$ cat src/rtl/fetch_queue.sv
// fetch_queue: sequential-PC instruction fetch with a credit-limited
// response FIFO feeding decode; redirects flush and drop stale responses.
module fetch_queue #(
    parameter int unsigned DEPTH    = 4,
    parameter logic [31:0] RESET_PC = 32'h0100_0000,
    parameter int unsigned MAX_OUT  = 2,
    localparam int unsigned CW      = $clog2(DEPTH) + 1
) (
    input  logic          clock,
    input  logic          reset,
    output logic          imem_req_valid,
    input  logic          imem_req_ready,
    output logic [31:0]   imem_req_addr,
    input  logic          imem_resp_valid,
    input  logic [31:0]   imem_resp_data,
    input  logic          redirect_valid,
    input  logic [31:0]   redirect_pc,
    output logic          inst_valid,
    input  logic          inst_ready,
    output logic [31:0]   inst,
    output logic [31:0]   inst_pc,
    output logic [CW-1:0] queue_count
);

    localparam int unsigned PW = $clog2(DEPTH);
    localparam int unsigned OW = $clog2(MAX_OUT + 1);
    localparam int unsigned TW = (MAX_OUT > 1) ? $clog2(MAX_OUT) : 1;
    localparam int unsigned DW = 8;

    logic [31:0]   fetch_pc_q, fetch_pc_d;
    logic [PW-1:0] rd_ptr_q, rd_ptr_d;
    logic [PW-1:0] wr_ptr_q, wr_ptr_d;
    logic [CW-1:0] count_q, count_d;
    logic [OW-1:0] out_q, out_d;
    logic [DW-1:0] drop_q, drop_d;
    logic [TW-1:0] tag_rd_q, tag_rd_d;
    logic [TW-1:0] tag_wr_q, tag_wr_d;

    logic [31:0] fifo_inst_q [DEPTH];
    logic [31:0] fifo_pc_q   [DEPTH];
    logic [31:0] tag_q       [MAX_OUT];

    logic [31:0] credit;
    logic        req_fire;
    logic        resp_wr;
    logic        resp_drop;
    logic        pop;

    function automatic logic [TW-1:0] tag_next(input logic [TW-1:0] p);
        return (32'(p) == MAX_OUT - 1) ? '0 : p + TW'(1);
    endfunction

    always_comb begin
        credit         = 32'(count_q) + 32'(out_q);
        imem_req_valid = reset && !redirect_valid
                         && (credit < DEPTH) && (32'(out_q) < MAX_OUT);
        imem_req_addr  = fetch_pc_q;
        inst_valid     = (count_q != '0);
        inst           = inst_valid ? fifo_inst_q[rd_ptr_q] : '0;
        inst_pc        = inst_valid ? fifo_pc_q[rd_ptr_q] : '0;
        queue_count    = count_q;
        req_fire       = imem_req_valid && imem_req_ready;
        pop            = inst_valid && inst_ready;
        resp_drop      = imem_resp_valid && (drop_q != '0);
        resp_wr        = imem_resp_valid && (drop_q == '0) && !redirect_valid;
    end

    always_comb begin
        fetch_pc_d = fetch_pc_q;
        rd_ptr_d   = rd_ptr_q;
        wr_ptr_d   = wr_ptr_q;
        count_d    = count_q;
        out_d      = out_q;
        drop_d     = drop_q;
        tag_rd_d   = tag_rd_q;
        tag_wr_d   = tag_wr_q;
        if (redirect_valid) begin
            // Tags of dropped requests are never read, so the tag FIFO only
            // ever holds live requests and is simply emptied here.
            fetch_pc_d = redirect_pc & ~32'd3;
            rd_ptr_d   = '0;
            wr_ptr_d   = '0;
            count_d    = '0;
            out_d      = '0;
            tag_rd_d   = '0;
            tag_wr_d   = '0;
            drop_d     = drop_q + DW'(out_q) - DW'(imem_resp_valid);
        end else begin
            if (req_fire) begin
                fetch_pc_d = fetch_pc_q + 32'd4;
                tag_wr_d   = tag_next(tag_wr_q);
            end
            if (resp_drop) begin
                drop_d = drop_q - DW'(1);
            end
            if (resp_wr) begin
                wr_ptr_d = wr_ptr_q + PW'(1);
                tag_rd_d = tag_next(tag_rd_q);
            end
            if (pop) begin
                rd_ptr_d = rd_ptr_q + PW'(1);
            end
            out_d   = out_q + OW'(req_fire) - OW'(resp_wr);
            count_d = count_q + CW'(resp_wr) - CW'(pop);
        end
    end

    always_ff @(posedge clock or negedge reset) begin
        if (!reset) begin
            fetch_pc_q <= RESET_PC;
            rd_ptr_q   <= '0;
            wr_ptr_q   <= '0;
            count_q    <= '0;
            out_q      <= '0;
            drop_q     <= '0;
            tag_rd_q   <= '0;
            tag_wr_q   <= '0;
        end else begin
            fetch_pc_q <= fetch_pc_d;
            rd_ptr_q   <= rd_ptr_d;
            wr_ptr_q   <= wr_ptr_d;
            count_q    <= count_d;
            out_q      <= out_d;
            drop_q     <= drop_d;
            tag_rd_q   <= tag_rd_d;
            tag_wr_q   <= tag_wr_d;
        end
    end

    // Storage needs no reset: outputs are gated by count and tags by out.
    always_ff @(posedge clock) begin
        if (resp_wr) begin
            fifo_inst_q[wr_ptr_q] <= imem_resp_data;
            fifo_pc_q[wr_ptr_q]   <= tag_q[tag_rd_q];
        end
        if (req_fire) begin
            tag_q[tag_wr_q] <= fetch_pc_q;
        end
    end

    a_resp_owed: assert property (@(posedge clock) disable iff (!reset)
        imem_resp_valid |-> (32'(out_q) + 32'(drop_q)) != 0);

    a_no_overflow: assert property (@(posedge clock) disable iff (!reset)
        resp_wr |-> count_q != CW'(DEPTH));

endmodule
$ cat config.mk
export PLATFORM = asap7
export DESIGN_NAME = fetch_queue
export DESIGN_NICKNAME = d
export VERILOG_FILES = /design/src/rtl/fetch_queue.sv
export SDC_FILE = /design/constraint.sdc
export NUM_CORES = 1
export LEC_CHECK = 0
export BUFFER_PORTS_ARGS = -buffer_cell BUFx2_ASAP7_75t_R
export CAP_MARGIN = 5
export CORE_AREA = 1.2 1.2 30.5 30.7
export CORNER = BC
export CTS_BUF_LIST = BUFx8_ASAP7_75t_R BUFx16f_ASAP7_75t_R
export DETAILED_ROUTE_END_ITERATION = 12
export DIE_AREA = 0 0 31.7 31.9
export PLACE_DENSITY_LB_ADDON = 0.3
export SETUP_SLACK_MARGIN = 40.0
export SLEW_MARGIN = 20
export SYNTH_ARGS = -nofsm -noshare
export SYNTH_HDL_FRONTEND = slang
export SYNTH_SLANG_ARGS = --single-unit
$ cat constraint.sdc
# times in ps, capacitances in fF
create_clock -name clock -period 710 [get_ports clock]
set_input_delay 71 -clock clock [delete_from_list [all_inputs] [get_ports clock]]
set_output_delay 71 -clock clock [all_outputs]
set_load 10 [all_outputs]
$ cat asap7_excerpts/config.mk
# Excerpt of asap7/config.mk
# A value set with ?= is a default, which the design's own settings replace.
export DONT_USE_CELLS          = *x1p*_ASAP7* *xp*_ASAP7*
export DONT_USE_CELLS          += SDF* ICG*
export PLACE_DENSITY ?= 0.60
export MIN_ROUTING_LAYER       ?= M2
export MIN_CLK_ROUTING_LAYER   ?= M4
export MAX_ROUTING_LAYER       ?= M7
$ cat asap7_excerpts/tech.lef
# Excerpt of asap7/lef/asap7_tech_1x_201209.lef
LAYER M2
  TYPE ROUTING ;
  DIRECTION HORIZONTAL ;
  WIDTH 0.018 ;
  PITCH 0.045 0.036 ;
END M2
LAYER M3
  TYPE ROUTING ;
  DIRECTION VERTICAL ;
  PITCH 0.036 ;
  WIDTH 0.018 ;
END M3
LAYER M4
  TYPE ROUTING ;
  DIRECTION HORIZONTAL ;
  PITCH 0.048 ;
  WIDTH 0.024 ;
END M4
LAYER M5
  TYPE ROUTING ;
  DIRECTION VERTICAL ;
  PITCH 0.048 ;
  WIDTH 0.024 ;
END M5
LAYER M6
  TYPE ROUTING ;
  DIRECTION HORIZONTAL ;
  PITCH 0.064 ;
  WIDTH 0.032 ;
END M6
LAYER M7
  TYPE ROUTING ;
  DIRECTION VERTICAL ;
  PITCH 0.064 ;
  WIDTH 0.032 ;
  TYPE ROUTING ;
  DIRECTION VERTICAL ;
END M7
# Excerpt of asap7/lef/asap7sc7p5t_28_R_1x_220121a.lef
SITE asap7sc7p5t
  CLASS CORE ;
  SIZE 0.054 BY 0.270 ;
END asap7sc7p5t
$ cat asap7_excerpts/setRC.tcl
# Excerpt of asap7/setRC.tcl
# Resistance in kohm and capacitance in fF, per um of wire. Final timing uses extracted values instead.
set_layer_rc -layer M2 -resistance 4.62311E-02 -capacitance 1.84542E-01
set_layer_rc -layer M3 -resistance 3.63251E-02 -capacitance 1.53955E-01
set_layer_rc -layer M4 -resistance 2.03083E-02 -capacitance 1.89434E-01
set_layer_rc -layer M5 -resistance 1.93005E-02 -capacitance 1.71593E-01
set_layer_rc -layer M6 -resistance 1.18619E-02 -capacitance 1.76146E-01
set_layer_rc -layer M7 -resistance 1.25311E-02 -capacitance 1.47030E-01
set_wire_rc -signal -resistance 3.23151E-02 -capacitance 1.73323E-01
set_wire_rc -clock -resistance 5.13971E-02 -capacitance 1.44549E-01
$ cat asap7_excerpts/cells.lib
/* An excerpt, not the whole library; the values are those that the flow read. Cells: for some kinds
   of gate, the type with the most instances after synthesis of run 1. It also covers part of the
   worst setup path after synthesis of run 1. Some of that path's arcs have their delay table, with
   only the index points near the path's slews and loads. Of an arc's conditions, only those that
   set its delay on the path are kept. Further tables are examples, with their first few index
   points only. Units and nominal conditions, the same in each file, are given once. Other cells,
   attributes and tables are omitted. */
/* asap7/lib/NLDM/asap7sc7p5t_OA_RVT_FF_nldm_211120.lib.gz */
library (asap7sc7p5t_OA_RVT_FF_nldm_211120) {
  delay_model : table_lookup;
  capacitive_load_unit (1,ff);
  leakage_power_unit : "1pW";
  time_unit : "1ps";
  voltage_unit : "1V";
  input_threshold_pct_fall : 50;
  input_threshold_pct_rise : 50;
  nom_temperature : 0;
  nom_voltage : 0.77;
  output_threshold_pct_fall : 50;
  output_threshold_pct_rise : 50;
  slew_lower_threshold_pct_fall : 10;
  slew_lower_threshold_pct_rise : 10;
  slew_upper_threshold_pct_fall : 90;
  slew_upper_threshold_pct_rise : 90;
  operating_conditions (PVT_0P77V_0C) {
    process : 1;
    temperature : 0;
    voltage : 0.77;
  }
  lu_table_template (delay_template_7x7_x1) {
    variable_1 : input_net_transition;
    variable_2 : total_output_net_capacitance;
  }
  cell (OA21x2_ASAP7_75t_R) {
    area : 0.10206;
    leakage_power () {
      value : 118.393;
    }
    pin (Y) {
      direction : output;
      function : "(A1 * B) + (A2 * B)";
      max_capacitance : 92.16;
    }
    pin (A1) {
      direction : input;
      capacitance : 0.618357;
    }
    pin (A2) {
      direction : input;
      capacitance : 0.64849;
    }
    pin (B) {
      direction : input;
      capacitance : 0.636321;
    }
  }
  cell (OAI21x1_ASAP7_75t_R) {
    area : 0.11664;
    pin (Y) {
      direction : output;
      function : "(!A1 * !A2) + (!B)";
      max_capacitance : 46.08;
      timing () {
        related_pin : "A2";
        timing_sense : negative_unate;
        timing_type : combinational;
        cell_fall (delay_template_7x7_x1) {
          index_1 ("5, 10, 20");
          index_2 ("1.44, 2.88");
          values ( \
            "7.62529, 10.5357", \
            "8.62288, 11.5487", \
            "10.1542, 13.3661" \
          );
        }
      }
    }
    pin (A1) {
      direction : input;
      capacitance : 1.23921;
    }
    pin (A2) {
      direction : input;
      capacitance : 1.07892;
    }
    pin (B) {
      direction : input;
      capacitance : 1.37889;
    }
  }
}
/* asap7/lib/NLDM/asap7sc7p5t_SIMPLE_RVT_FF_nldm_211120.lib.gz */
library (asap7sc7p5t_SIMPLE_RVT_FF_nldm_250407) {
  lu_table_template (delay_template_7x7) {
    variable_1 : input_net_transition;
    variable_2 : total_output_net_capacitance;
  }
  cell (FAx1_ASAP7_75t_R) {
    area : 0.20412;
    pin (CON) {
      direction : output;
      function : "(!A * !B) + (!A * !CI) + (!B * !CI)";
      max_capacitance : 46.08;
      timing () {
        related_pin : "CI";
        timing_sense : negative_unate;
        timing_type : combinational;
        when : "(!A * B)";
        cell_rise (delay_template_7x7) {
          index_1 ("20, 40, 80");
          index_2 ("0.72, 1.44, 2.88");
          values ( \
            "17.9819, 21.8717, 29.5052", \
            "23.0376, 27.7676, 35.8551", \
            "29.8491, 36.0523, 46.5197" \
          );
        }
      }
    }
    pin (SN) {
      direction : output;
      function : "(A * B * !CI) + (A * !B * CI) + (!A * B * CI) + (!A * !B * !CI)";
      max_capacitance : 46.08;
    }
    pin (A) {
      direction : input;
      capacitance : 2.04328;
    }
    pin (B) {
      direction : input;
      capacitance : 2.24198;
    }
    pin (CI) {
      direction : input;
      capacitance : 1.65129;
    }
  }
  cell (NAND2x1_ASAP7_75t_R) {
    area : 0.08748;
    cell_leakage_power : 73.0228;
    leakage_power () {
      value : 73.0228;
    }
    pin (Y) {
      direction : output;
      function : "(!A) + (!B)";
      max_capacitance : 46.08;
    }
    pin (A) {
      direction : input;
      capacitance : 1.07898;
    }
    pin (B) {
      direction : input;
      capacitance : 1.08055;
    }
  }
  cell (NOR3x1_ASAP7_75t_R) {
    area : 0.16038;
    pin (Y) {
      direction : output;
      function : "(!A * !B * !C)";
      max_capacitance : 46.08;
      timing () {
        related_pin : "A";
        timing_sense : negative_unate;
        timing_type : combinational;
        cell_rise (delay_template_7x7) {
          index_1 ("5, 10, 20, 40");
          index_2 ("0.72, 1.44, 2.88");
          values ( \
            "6.5491, 8.56408, 12.4378", \
            "7.87921, 9.92119, 13.8058", \
            "9.55968, 12.2477, 16.7024", \
            "11.7696, 15.2238, 20.8781" \
          );
        }
      }
    }
    pin (A) {
      direction : input;
      capacitance : 1.43523;
    }
    pin (B) {
      direction : input;
      capacitance : 1.39649;
    }
    pin (C) {
      direction : input;
      capacitance : 1.3572;
    }
  }
  cell (XNOR2x2_ASAP7_75t_R) {
    area : 0.16038;
    pin (Y) {
      direction : output;
      function : "(A * B) + (!A * !B)";
      max_capacitance : 92.16;
      timing () {
        related_pin : "A";
        timing_sense : negative_unate;
        timing_type : combinational;
        when : "!B";
        cell_fall (delay_template_7x7) {
          index_1 ("20, 40, 80");
          index_2 ("1.44, 2.88");
          values ( \
            "28.2334, 30.7988", \
            "31.4746, 34.0404", \
            "35.9253, 38.4857" \
          );
        }
      }
    }
    pin (A) {
      direction : input;
      capacitance : 1.08224;
    }
    pin (B) {
      direction : input;
      capacitance : 1.01434;
    }
  }
}
/* asap7/lib/NLDM/asap7sc7p5t_SEQ_RVT_FF_nldm_220123.lib */
library (asap7sc7p5t_SEQ_RVT_FF_nldm_220123) {
  power_lut_template (passive_power_template_7x1) {
    variable_1 : input_transition_time;
  }
  cell (DFFHQNx1_ASAP7_75t_R) {
    area : 0.2916;
    leakage_power () {
      value : 150.698;
    }
    pin (QN) {
      direction : output;
      function : "IQN";
      max_capacitance : 46.08;
    }
    pin (CLK) {
      direction : input;
      capacitance : 0.52201;
      internal_power () {
        when : "(!D * !QN)";
        fall_power (passive_power_template_7x1) {
          index_1 ("5, 10, 20");
          values ( \
            "0.729938, 0.724046, 0.718802" \
          );
        }
      }
    }
    pin (D) {
      direction : input;
      capacitance : 0.62135;
    }
    ff (IQN,IQNN) {
      clocked_on : "CLK";
      next_state : "!D";
    }
  }
}
-- Yosys cells after proc, flatten, opt, wreduce, memory -nomap -nowiden
Memory sizes are Yosys's and may differ from the RTL's.
Cells that the tools add are included.
- input port bits: 70
- word-level logic and storage cells: 64
- RAM bits: 320
- memories: 3
- register bits after elaboration: 51
- output and inout port bits: 101
- magnitude comparators: 2
- reduce and logical (&&, ||, !) cells: 16
- add/sub/neg operators: 13
- muxes and demuxes: 22
- memories (name ; words ; width ; read ports ; clocked after memory_dff ; write ports ; line ; RTL):
    fifo_inst_q ; 4 ; 32 ; 1 ; 0 ; 1 ; 39 ; logic [31:0] fifo_inst_q [DEPTH];
    fifo_pc_q ; 4 ; 32 ; 1 ; 0 ; 1 ; 40 ; logic [31:0] fifo_pc_q [DEPTH];
    tag_q ; 2 ; 32 ; 1 ; 0 ; 1 ; 41 ; logic [31:0] tag_q [MAX_OUT];
- operators with widths (kind ; count):
    $mux 32 ; 4
    $add 32x3->32 const B ; 1
    $mux 8 ; 2
    $mux 1 ; 10
    $mux 2 ; 5
    $add 8x2->8 ; 1
    $logic_and 1x1->1 ; 8
    $logic_not 8->1 ; 1
    $reduce_bool 2->1 ; 4
    $reduce_bool 8->1 ; 1
    $sub 8x1->8 ; 1
    $sub 8x1->8 const B ; 1
    $add 2x1->2 const B ; 2
    $add 3x2->4 ; 1
    $lt 4x3->1 const B ; 1
    $add 3x1->3 ; 1
    $mux 3 ; 1
    $reduce_bool 3->1 ; 1
    $sub 3x1->3 ; 1
    $add 1x1->1 const B ; 2
    $add 2x1->2 ; 1
    $lt 2x2->1 const B ; 1
    $sub 2x1->2 ; 1
    $logic_not 1->1 ; 1

-- Logic depth before layout (Yosys ltp)
Gate-level depths: netlist of run 1.
- word-level depth: 8
- gate-level depth with buffers: 10
- mapped depth without buffers: 9

-- Least setup slack after synthesis of run 1
No wires, ideal clock.
- path kind: in2reg
- start: input redirect_valid
- end: register count_q[2] (netlist: queue_count[2])
- stages: 10
- arrival time: 259.7 ps
- setup time: 14.6 ps
- data required time: 695.4 ps
- path slack: 435.6 ps
- buffers on the path: 4
- cell sequence: BUFx2 > BUFx2 > BUFx2 > BUFx3 > NOR3x1 > OAI21x1 > FAx1 > XNOR2x2 > XNOR2x2 > AND2x2
- longest elaborated chain between the ends: 5
- ends and longest elaborated chain (item ; line ; RTL):
    from (decl) ; 16 ; input logic redirect_valid,
    $logic_not 1->1 ; 65 ; resp_wr = imem_resp_valid && (drop_q == '0) && !redirect_valid;
    $logic_and 1x1->1 ; 65 ;
    $add 3x1->3 ; 104 ; count_d = count_q + CW'(resp_wr) - CW'(pop);
    $sub 3x1->3 ; 104 ;
    $mux 3 (*) ; 77 ; if (redirect_valid) begin
    net count_d[2] ; 33 ; logic [CW-1:0] count_q, count_d;
    to (signal assigned) ; 122 ; count_q <= count_d;
    to (decl) ; 33 ;
Mark *: on every way through the listed nets, which the timed path passes. The rest lies on a longest branch.
A chain may end at the register's enable or synchronous reset.

-- Worst setup path after layout of run 1
- start: register rd_ptr_q[0]
- end: output inst[27]
- longest elaborated chain between the ends: 2
- ends and longest elaborated chain (item ; line ; RTL):
    from (decl) ; 31 ; logic [PW-1:0] rd_ptr_q, rd_ptr_d;
    from (signal assigned) ; 120 ; rd_ptr_q <= rd_ptr_d;
    $mem_v2 4x32 ; n/a ;
    $mux 32 ; 59 ; inst = inst_valid ? fifo_inst_q[rd_ptr_q] : '0;
    to (decl) ; 20 ; output logic [31:0] inst,
Every way passes these cells.

-- Cells and area after synthesis of run 1, for the excerpt's cell types
- cells by type (cell type ; count ; total area (um^2)):
    NAND2x1 ; 441 ; 38.579
    OA21x2 ; 409 ; 41.743
    DFFHQNx1 ; 308 ; 89.813
    XNOR2x2 ; 27 ; 4.330
    NOR3x1 ; 4 ; 0.642
    OAI21x1 ; 4 ; 0.467
    FAx1 ; 3 ; 0.612
    types not in the excerpt (33) ; 752 ; 78.003
    total ; 1948 ; 254.188

-- Cell delays on the worst setup path before layout of run 1
No wires, ideal clock.
- path kind: in2reg
- arrival at the input port: 71.0 ps
- arcs (cell type ; arc ; edge in and out ; input transition (ps) ; fanout ; load (fF) ; cell delay (ps) ; arrival at the output (ps)):
    BUFx2 ; A->Y ; fall->fall ; 0.0 ; 8 ; 4.89 ; 16.6 ; 87.6
    BUFx2 ; A->Y ; fall->fall ; 15.2 ; 10 ; 6.44 ; 23.5 ; 111.1
    BUFx2 ; A->Y ; fall->fall ; 19.0 ; 10 ; 5.11 ; 23.0 ; 134.1
    BUFx3 ; A->Y ; fall->fall ; 15.9 ; 10 ; 7.36 ; 21.3 ; 155.4
    NOR3x1 ; A->Y ; fall->rise ; 15.5 ; 1 ; 1.08 ; 10.0 ; 165.4
    OAI21x1 ; A2->Y ; rise->fall ; 14.5 ; 1 ; 1.65 ; 9.8 ; 175.1
    FAx1 ; CI->CON ; fall->rise ; 23.1 ; 1 ; 1.08 ; 20.8 ; 195.9
    XNOR2x2 ; A->Y ; rise->fall ; 37.7 ; 1 ; 0.92 ; 30.2 ; 226.1
    XNOR2x2 ; B->Y ; fall->rise ; 7.8 ; 1 ; 0.58 ; 19.7 ; 245.8
    AND2x2 ; B->Y ; rise->rise ; 7.7 ; 1 ; 0.62 ; 13.9 ; 259.7
- arrival time: 259.7 ps
- data required time: 695.4 ps
- path slack: 435.6 ps

==> qor.yml, run 1 <==
outcome: "complete, no violations"
drive_gt1_frac: 0.406
setup_violations: 0
syn_inst: 1948
initial_core_util: 0.298
htree_levels: 1
start_kind: "flop"
drt-initial-drc-count: 292
ioPinCount: 171
worst_pin_slew_ps: 234
place.gp.congestion: 0.541
first_pass_iters: 4
period_needed_ps: 428
nFillCells: 3974
pre_cts_slack_ps: 253
final_antenna_net_count: 0
required_ps: 639
cts_buffers: 19
reg2regPathDepth: 5
m2Wirelength_um: 2550
die-height_um: 31.9
ir_drop_mv: 3.74
p_per_area_nw_per_um2: 10600
max-slew-margin-rel: 0.268
timing.rr.start: "queue_count[0]"
r2r_end: "tag_q[0][27]"
cts_tree: "done"
cts_resized: 0
cts_max_path_buffers: 3
synth_warnings: 1
dieArea_um2: 1010
cts_setup_buffers: 0
dr_total_vias: 16982
synth.avg_cell_area_um2: 0.130
tns_ps: 0
hold_violations: 0
leakagePower_nw: 180
switching_share: 0.412
cts.sinks: 357
cts_root_buffer: "BUFx8"
min_path_cells: 2
ys_ff_latch: 357
grt_max_degree: 93
p_sw_mw: 1.19
pwr-share-clk: 0.196
vias_per_cell: 7.29
clk_latency_ps: 69
p_comb_frac: 0.465
routed.top_layer: "M5"
r2r_setup_slack_ps: 344
rsz0062_at_grt: "false"
core_um2: 852
seqPwrFrac: 0.340
crit_path_end_kind: "primary output"
placementRows: 108
wirelength_um: 5900
dpl.hpwl_um: 3540
grt_pass1_wl_um: 8730
ys_seq_area_frac: 0.426
worstHoldEndpoint: "imem_req_addr[19]"
drc: 0
wl_m3_um: 2720
finalWorstSetupSlack_ps: 282
worstHoldStart: "redirect_pc[19]"
drv_slew: 0
syn_area_um2: 254
clk_pin_slew_ps: 15
p_int_mw: 1.69
io_buffers: 164
critPathArrivalTime_ps: 357
fmax_ghz: 2.34
wl_per_cell_um: 2.53
async_flop_share: 0.137
crit_type: "reg2out"
nets: 2117
drv_cap: 0
antenna_cells: 0
synth_ff_type: "DFFHQNx1"
post-route-period-util: 0.602
grt_pass1_vias: 15218
area_growth_pct: 6.93
finalClockSkew_ps: 5.56
grt_usage: 0.0682
die_w_um: 31.7
gr-total-overflow: 0
cp_max_fo: 92
m4_length_um: 483
postCtsHoldBufs: 0
synth_cell_types: 40
hp-class: "in2reg"
[power groups by stage]
stage | combinational [mW] | clock [mW] | sequential [mW]
global route | 1.39 | 0.593 | 0.984
CTS | 1.35 | 0.573 | 0.980
detailed placement | 1.35 | 0 | 1.01
finish | 1.34 | 0.565 | 0.979
global placement | 1.35 | 0 | 1.00
floorplan | 1.12 | 0 | 0.976
[cells in the mapped netlist (4+ instances only)]
cell | count | share of area
BUFx4f | 4 | 0.0018
BUFx6f | 5 | 0.0029
AO32x1 | 5 | 0.0023
AND2x2 | 32 | 0.011
BUFx12f | 12 | 0.012
XNOR2x2 | 27 | 0.017
NAND2x1 | 441 | 0.15
AO22x1 | 5 | 0.0026
OA21x2 | 409 | 0.16
OR5x1 | 6 | 0.0028
DFFHQNx1 | 308 | 0.35
AO221x1 | 5 | 0.0029
NOR3x1 | 4 | 0.0025
XNOR2x1 | 4 | 0.0028
DFFASRHQNx1 | 49 | 0.073
OR2x2 | 7 | 0.0024
OR4x1 | 18 | 0.0072
OR3x2 | 4 | 0.0016
NOR2x1 | 11 | 0.0038
OA211x2 | 129 | 0.059
AND3x1 | 8 | 0.0028
AND4x1 | 10 | 0.0040
AOI21x1 | 4 | 0.0018
BUFx2 | 130 | 0.037
BUFx3 | 5 | 0.0017
OAI21x1 | 4 | 0.0018
OR3x1 | 42 | 0.014
INVx1 | 203 | 0.035
AO21x1 | 39 | 0.013
[worst max-delay path, stage by stage, from the launching register on]
cell         delay, ps
DFFASRHQNx1         86
BUFx6f              37
NAND2x1             34
OA211x2             24
OA21x2              17
BUFx2               27
[flip-flops by register name, summed over array words and instances, names as in the netlist]
| register | flops |
|---|---|
| imem_req_addr | 30 |
| drop_q | 8 |
| wr_ptr_q | 2 |
| rd_ptr_q | 2 |
| tag_wr_q | 1 |
| tag_q | 60 |
| out_q | 2 |
| tag_rd_q | 1 |
| fifo_inst_q | 128 |
| queue_count | 3 |
| fifo_pc_q | 120 |
[how the worst max path moves through the flow]
stage	to	start	depth (start not counted)	slack, ps
2_1_floorplan	queue_count[2]	redirect_valid	10	436
3_3_place_gp	tag_q[0][29]	reset	7	253
3_5_place_dp	tag_q[0][26]	reset	7	253
4_1_cts	inst[6]	rd_ptr_q[0]	5	301
5_1_grt	inst[6]	rd_ptr_q[0]	5	280
6_report	inst[27]	rd_ptr_q[0]	5	282
[stage by stage]
stage,cell area [µm²],power [mW],cells,hold slack (ps),utilization
after floorplan,256,2.10,1999,43.8,-
after global placement,264,2.35,2294,44.8,0.310
after detailed placement,264,2.36,2294,44.7,0.310
after CTS,272,2.90,2328,7.91,0.319
after global routing,272,2.97,2328,6.90,0.319
final,272,2.88,2328,13.2,0.319
[layer usage]
layer	vias up	GRT usage
M7	-	0
M6	0	0
M1	6532	-
M3	810	0.135
M5	0	0.00970
M2	9528	0.168
M4	112	0.0174
[cell usage in the layout (no fill, tap or decap), drive strengths merged]
cell / instances
NAND2: 442
OA21: 409
DFFHQN: 308
INV: 210
BUF: 206
OA211: 129
DFFASRHQN: 49
TIEHI: 49
OR3: 47
AO21: 39
AND2: 32
XNOR2: 31
OR4: 21
NOR2: 11
AND4: 10
AND3: 8
OR2: 7
OR5: 6
AO221: 6
AO22: 5
AO32: 5
AOI21: 4
NOR3: 4
OAI21: 4
TIELO: 4
AND5: 4
FA: 3
NAND3: 2
OAI22: 1
CKINVDC: 1
[area by class of cell]
cell class                 count  area, µm²  area share
multi-input combinational   1230        123       0.452
sequential                   357        108       0.399
timing repair buffer         180       13.4      0.0494
inverter                     203       8.88      0.0327
tap                          271       7.90      0.0291
clock buffer                  26       7.17      0.0264
tie                           53       2.32     0.00853
clock inverter                 8      0.846     0.00311
[cells by family after synthesis]
family	Yosys count	share of synthesized area
DFF	357	0.426
AOI/OAI and AO/OA	602	0.249
buffers and inverters	359	0.0910
xor gates and xnor gates	31	0.0198
other	2	0.000344
and+or+nand+nor	594	0.211
adders and majority gates	3	0.00241
(Power assumes the default switching activity.)
==> inputs of run 2 (changes only) <==
==> constraint.sdc (replaced) <==
# times in ps, capacitances in fF
create_clock -name clock -period 360 [get_ports clock]
set_input_delay 36 -clock clock [delete_from_list [all_inputs] [get_ports clock]]
set_output_delay 36 -clock clock [all_outputs]
set_load 10 [all_outputs]
==> run 2 against run 1 <==
Clock skew rose by 1.3 ps. Critical path type unchanged. Cell area up 5.3%. Combinational power grew 100%. Non-clock buffer count is 159 higher. Sequential power is 94% higher. Core utilization is 1.7 points higher. Routed wire length grew 1.6%. First-iteration DRC count up 15%. Highest routed layer unchanged.
==> qor.yml, run 2 (synthesized netlist as in run 1, its figures left out) <==
drv_cap: 0
critPathArrivalTime_ps: 282
finalWorstSetupSlack_ps: 42.3
drv_slew: 0
cts_tree: "done"
io_buffers: 164
stdcell_count: 2488
regMostFlops: "fifo_inst_q"
wl_m3_um: 2800
grt_usage: 0.0691
start_kind: "flop"
p_total_mw: 5.76
top_regs: "fifo_inst_q x128, fifo_pc_q x120, tag_q x60"
hold_ws_ps: 4.86
p_per_area_nw_per_um2: 20100
setup_violations: 0
area_growth_pct: 12.6
grt_pass1_vias: 16026
clk_latency_ps: 71
gr-total-overflow: 0
vias_per_cell: 7.14
m4_length_um: 478
post-place-cells: 2323
period_needed_ps: 318
drt-initial-drc-count: 336
cp_max_fo: 46
outcome: "complete, no violations"
ioPinCount: 171
final_common_cell: "NAND2x1"
rsz0062_at_grt: "false"
dieArea_um2: 1010
hold_violations: 0
pre_cts_slack_ps: 79.7
first_pass_iters: 4
tns_ps: 0
wl_per_cell_um: 2.41
wirelength_um: 5990
required_ps: 324
grt_max_degree: 93
ir_drop_mv: 5.25
place.gp.congestion: 0.536
r2r_setup_slack_ps: 75
dr_total_vias: 17755
core_um2: 852
cts.sinks: 357
final_cell_mix: "NAND2x1, OA21x2, DFFHQNx1, BUFx2, INVx1"
largest_register_ffs: 128
finalClockSkew_ps: 6.84
fmax_ghz: 3.15
crit_type: "reg2out"
nFillCells: 3977
critPathCapture: "inst[29]"
crit_path_end_kind: "primary output"
cts_root_buffer: "BUFx8"
die_w_um: 31.7
max-slew-margin-rel: 0.505
drive_gt1_frac: 0.454
leakagePower_nw: 194
design_area_um2: 286
clk_pin_slew_ps: 14
htree_levels: 1
reg2regPathDepth: 6
timing.rr.start: "drop_q[5]"
nets: 2277
antenna_cells: 0
cts_buffers: 20
placementRows: 108
initial_core_util: 0.298
place_area_um2: 268
crit_start: "rd_ptr_q[0]"
worst_pin_slew_ps: 158
grt_pass1_wl_um: 8950
r2r_end: "fifo_inst_q[2][12]"
hp-class: "in2reg"
m2Wirelength_um: 2580
post-route-period-util: 0.883
dpl.hpwl_um: 3850
drc: 0
final_antenna_net_count: 0
die-height_um: 31.9
cts_max_path_buffers: 3
utilization: 0.336
[run 2: repair_timing]
action	4_1_cts	5_1_grt
gates resized for setup	0	9
hold buffers	124	0
pin swaps	1	2
hold endpoints to repair	179	0
gates cloned	0	1
endpoints found under the setup margin	57	26
setup buffers	3	2
[run 2: where the power goes]
part	total [mW]	switching, mW	internal (mW)
Combinational	2.72	1.69	1.03
Clock	1.14	0.555	0.585
Sequential	1.90	0.141	1.76
[run 2: worst max-delay path, stage by stage (launching register included)]
cell         delay [ps]
DFFASRHQNx1          39
BUFx3                19
BUFx24               21
NAND2x2              25
OA211x2              23
OA21x2               16
BUFx2                25
[run 2: layout make-up]
type / count / area [µm²] / share of cell area
Clock buffer: 25 / 7.29 / 0.0255
Inverter: 203 / 8.88 / 0.0310
Clock inverter: 10 / 1.01 / 0.00351
Tap cell: 271 / 7.90 / 0.0276
Sequential cell: 357 / 108 / 0.379
Tie cell: 53 / 2.32 / 0.00810
Multi-Input combinational cell: 1230 / 123 / 0.431
Timing Repair Buffer: 339 / 27.1 / 0.0946
[run 2: worst min path at each step]
| stage | start | to | slack [ps] | cells past startpoint |
|---|---|---|---|---|
| finish | redirect_pc[28] | imem_req_addr[28] | 5 | 4 |
| global route | redirect_pc[28] | imem_req_addr[28] | 1 | 4 |
| CTS | redirect_pc[28] | imem_req_addr[28] | 0.6 | 4 |
| detailed placement | fifo_inst_q[3][20] | fifo_inst_q[3][20] | 45 | 2 |
| global placement | fifo_inst_q[3][9] | fifo_inst_q[3][9] | 45 | 2 |
| floorplan | reset | imem_req_addr[24] | 10 | 0 |
[run 2: layer usage]
metal | vias to the layer above | global-route usage | part of all wire
M7 | - | 0 | 0
M6 | 0 | 0 | 0
M5 | 0 | 0.00902 | 0.021
M4 | 106 | 0.0177 | 0.080
M3 | 808 | 0.137 | 0.47
M2 | 9990 | 0.171 | 0.43
M1 | 6851 | - | -
==> inputs of run 3 (changes only) <==
--- a/config.mk
+++ b/config.mk
@@ -7,11 +7,11 @@
 export LEC_CHECK = 0
 export BUFFER_PORTS_ARGS = -buffer_cell BUFx2_ASAP7_75t_R
 export CAP_MARGIN = 5
-export CORE_AREA = 1.2 1.2 30.5 30.7
+export CORE_AREA = 1.5 1.5 30.8 31
 export CORNER = BC
 export CTS_BUF_LIST = BUFx8_ASAP7_75t_R BUFx16f_ASAP7_75t_R
 export DETAILED_ROUTE_END_ITERATION = 12
-export DIE_AREA = 0 0 31.7 31.9
+export DIE_AREA = 0 0 32.3 32.5
 export PLACE_DENSITY_LB_ADDON = 0.3
 export SETUP_SLACK_MARGIN = 40.0
 export SLEW_MARGIN = 20
==> run 3 against run 2 <==
Via count is essentially flat. Worst setup slack gained 0.27 ps. Clock-buffer cell count shrank 4. Sequential power is essentially flat. Clock power shrank 7%. Largest power group unchanged. Largest cell class unchanged. Fmax is essentially flat. Power grew 0.18%. Final cell count grew 0.32%.
==> qor.yml, run 3 (synthesized netlist as in run 1, its figures left out) <==
period_needed_ps: 317
drive_gt1_frac: 0.459
vias_per_cell: 7.11
rsz0062_at_grt: "true"
core_um2: 853
critPathMaxStageDelay_ps: 56
dieArea_um2: 1050
gr-total-overflow: 0
leakagePower_nw: 196
ir_drop_mv: 5.75
first_pass_iters: 3
cts_tree: "done"
cts_buffers: 20
final_antenna_net_count: 0
grt_max_degree: 65
top_regs: "fifo_inst_q x128, fifo_pc_q x120, tag_q x60"
hp-class: "in2reg"
fmax_ghz: 3.15
nets: 2284
cts_root_buffer: "BUFx8"
clk_pin_slew_ps: 17
p_per_area_nw_per_um2: 20100
wl_m3_um: 2890
tns_ps: 0
ioPinCount: 171
cts_max_path_buffers: 3
critPathArrivalTime_ps: 281
clk_latency_ps: 71
m4_length_um: 451
drt-initial-drc-count: 254
place.gp.congestion: 0.539
grt_pass1_vias: 16050
die-height_um: 32.5
max-slew-margin-rel: 0.479
critPathSlowestCell: "DFFASRHQNx1"
required_ps: 324
initial_core_util: 0.298
io_buffers: 164
dpl.hpwl_um: 3830
grt_pass1_wl_um: 9050
setup_violations: 0
min_path_cells: 4
cts.sinks: 357
finalClockSkew_ps: 8.39
m2Wirelength_um: 2600
placementRows: 108
wl_per_cell_um: 2.43
finalWorstSetupSlack_ps: 42.6
final_cell_mix: "NAND2x1, OA21x2, DFFHQNx1, BUFx2, INVx1"
multiInputGateArea_um2: 124
worst_pin_slew_ps: 167
crit_path_end_kind: "primary output"
start_kind: "flop"
hold_violations: 0
nFillCells: 3894
post-route-period-util: 0.882
layout.area.seq_um2: 108
regMostFlops: "fifo_inst_q"
drv_slew: 0
cp_cell_sequence: "NAND3x2, BUFx10, OA21x2, BUFx2"
cp_max_fo: 63
area_growth_pct: 13.2
die_w_um: 32.3
wirelength_um: 6060
grt_usage: 0.0668
drv_cap: 0
reg2regPathDepth: 6
pre_cts_slack_ps: 73.2
drc: 0
antenna_cells: 0
outcome: "complete, no violations"
largest_register_ffs: 128
crit_type: "reg2out"
htree_levels: 1
dr_total_vias: 17742
final_common_cell: "NAND2x1"
run 3: layer usage:
layer  GRT usage  up-vias  share of wire
M7             0        -              0
M2         0.166     9934           0.43
M1             -     6867              -
M3         0.135      828           0.48
M6             0        0              0
M4        0.0145      111          0.074
M5       0.00848        2          0.019
run 3: worst paths after layout:
check,slack [ps],end,from
worst max-delay path,43,inst[12],queue_count[0]
min in group asynchronous,10,out_q[1],reset
max in group asynchronous,294,imem_req_addr[24],reset
worst max register to register,70,fifo_pc_q[2][18],drop_q[5]
worst min register to register,45,fifo_inst_q[1][27],fifo_inst_q[1][27]
worst min-delay path,5,fifo_inst_q[0][26],imem_resp_data[26]
run 3: what timing repair did:
action	4_1_cts	5_1_grt
setup buffers	3	4
gates cloned	1	1
endpoints found under the hold margin	169	0
hold buffers	128	0
setup endpoints to repair	62	59
resized for setup	24	33
pin swaps	17	16
run 3: layout make-up:
type | count | area share
flip-flops and latches | 357 | 0.377
clock buffers | 21 | 0.0219
well taps | 271 | 0.0275
multi-input cells | 1230 | 0.432
clock inverters | 15 | 0.00482
inverters | 203 | 0.0309
repair buffers | 346 | 0.0983
tie cells | 53 | 0.00806
run 3: worst max-delay path, delay by kind of cell (launching register included):
family / cells / cell delay (ps)
flip-flops: 1 / 56
buffers and inverters: 2 / 49
AND/OR/NAND/NOR: 1 / 23
AO/OA/AOI/OAI: 1 / 30
run 3: per-stage QoR:
stage | cells | util | total power, mW | area [µm²] | hold slack, ps
global route | 2496 | 0.337 | 5.95 | 288 | 0.372
CTS | 2491 | 0.335 | 5.75 | 286 | 0.0823
global placement | 2323 | 0.313 | 4.64 | 267 | 44.6
detailed placement | 2323 | 0.313 | 4.64 | 267 | 44.0
floorplan | 1999 | - | 4.13 | 256 | 10.2
finish | 2496 | 0.337 | 5.77 | 288 | 5.33
run 3: power by group:
part / switching (mW) / internal (mW)
Clock: 0.545 / 0.513
Combinational: 1.71 / 1.10
Sequential: 0.140 / 1.76
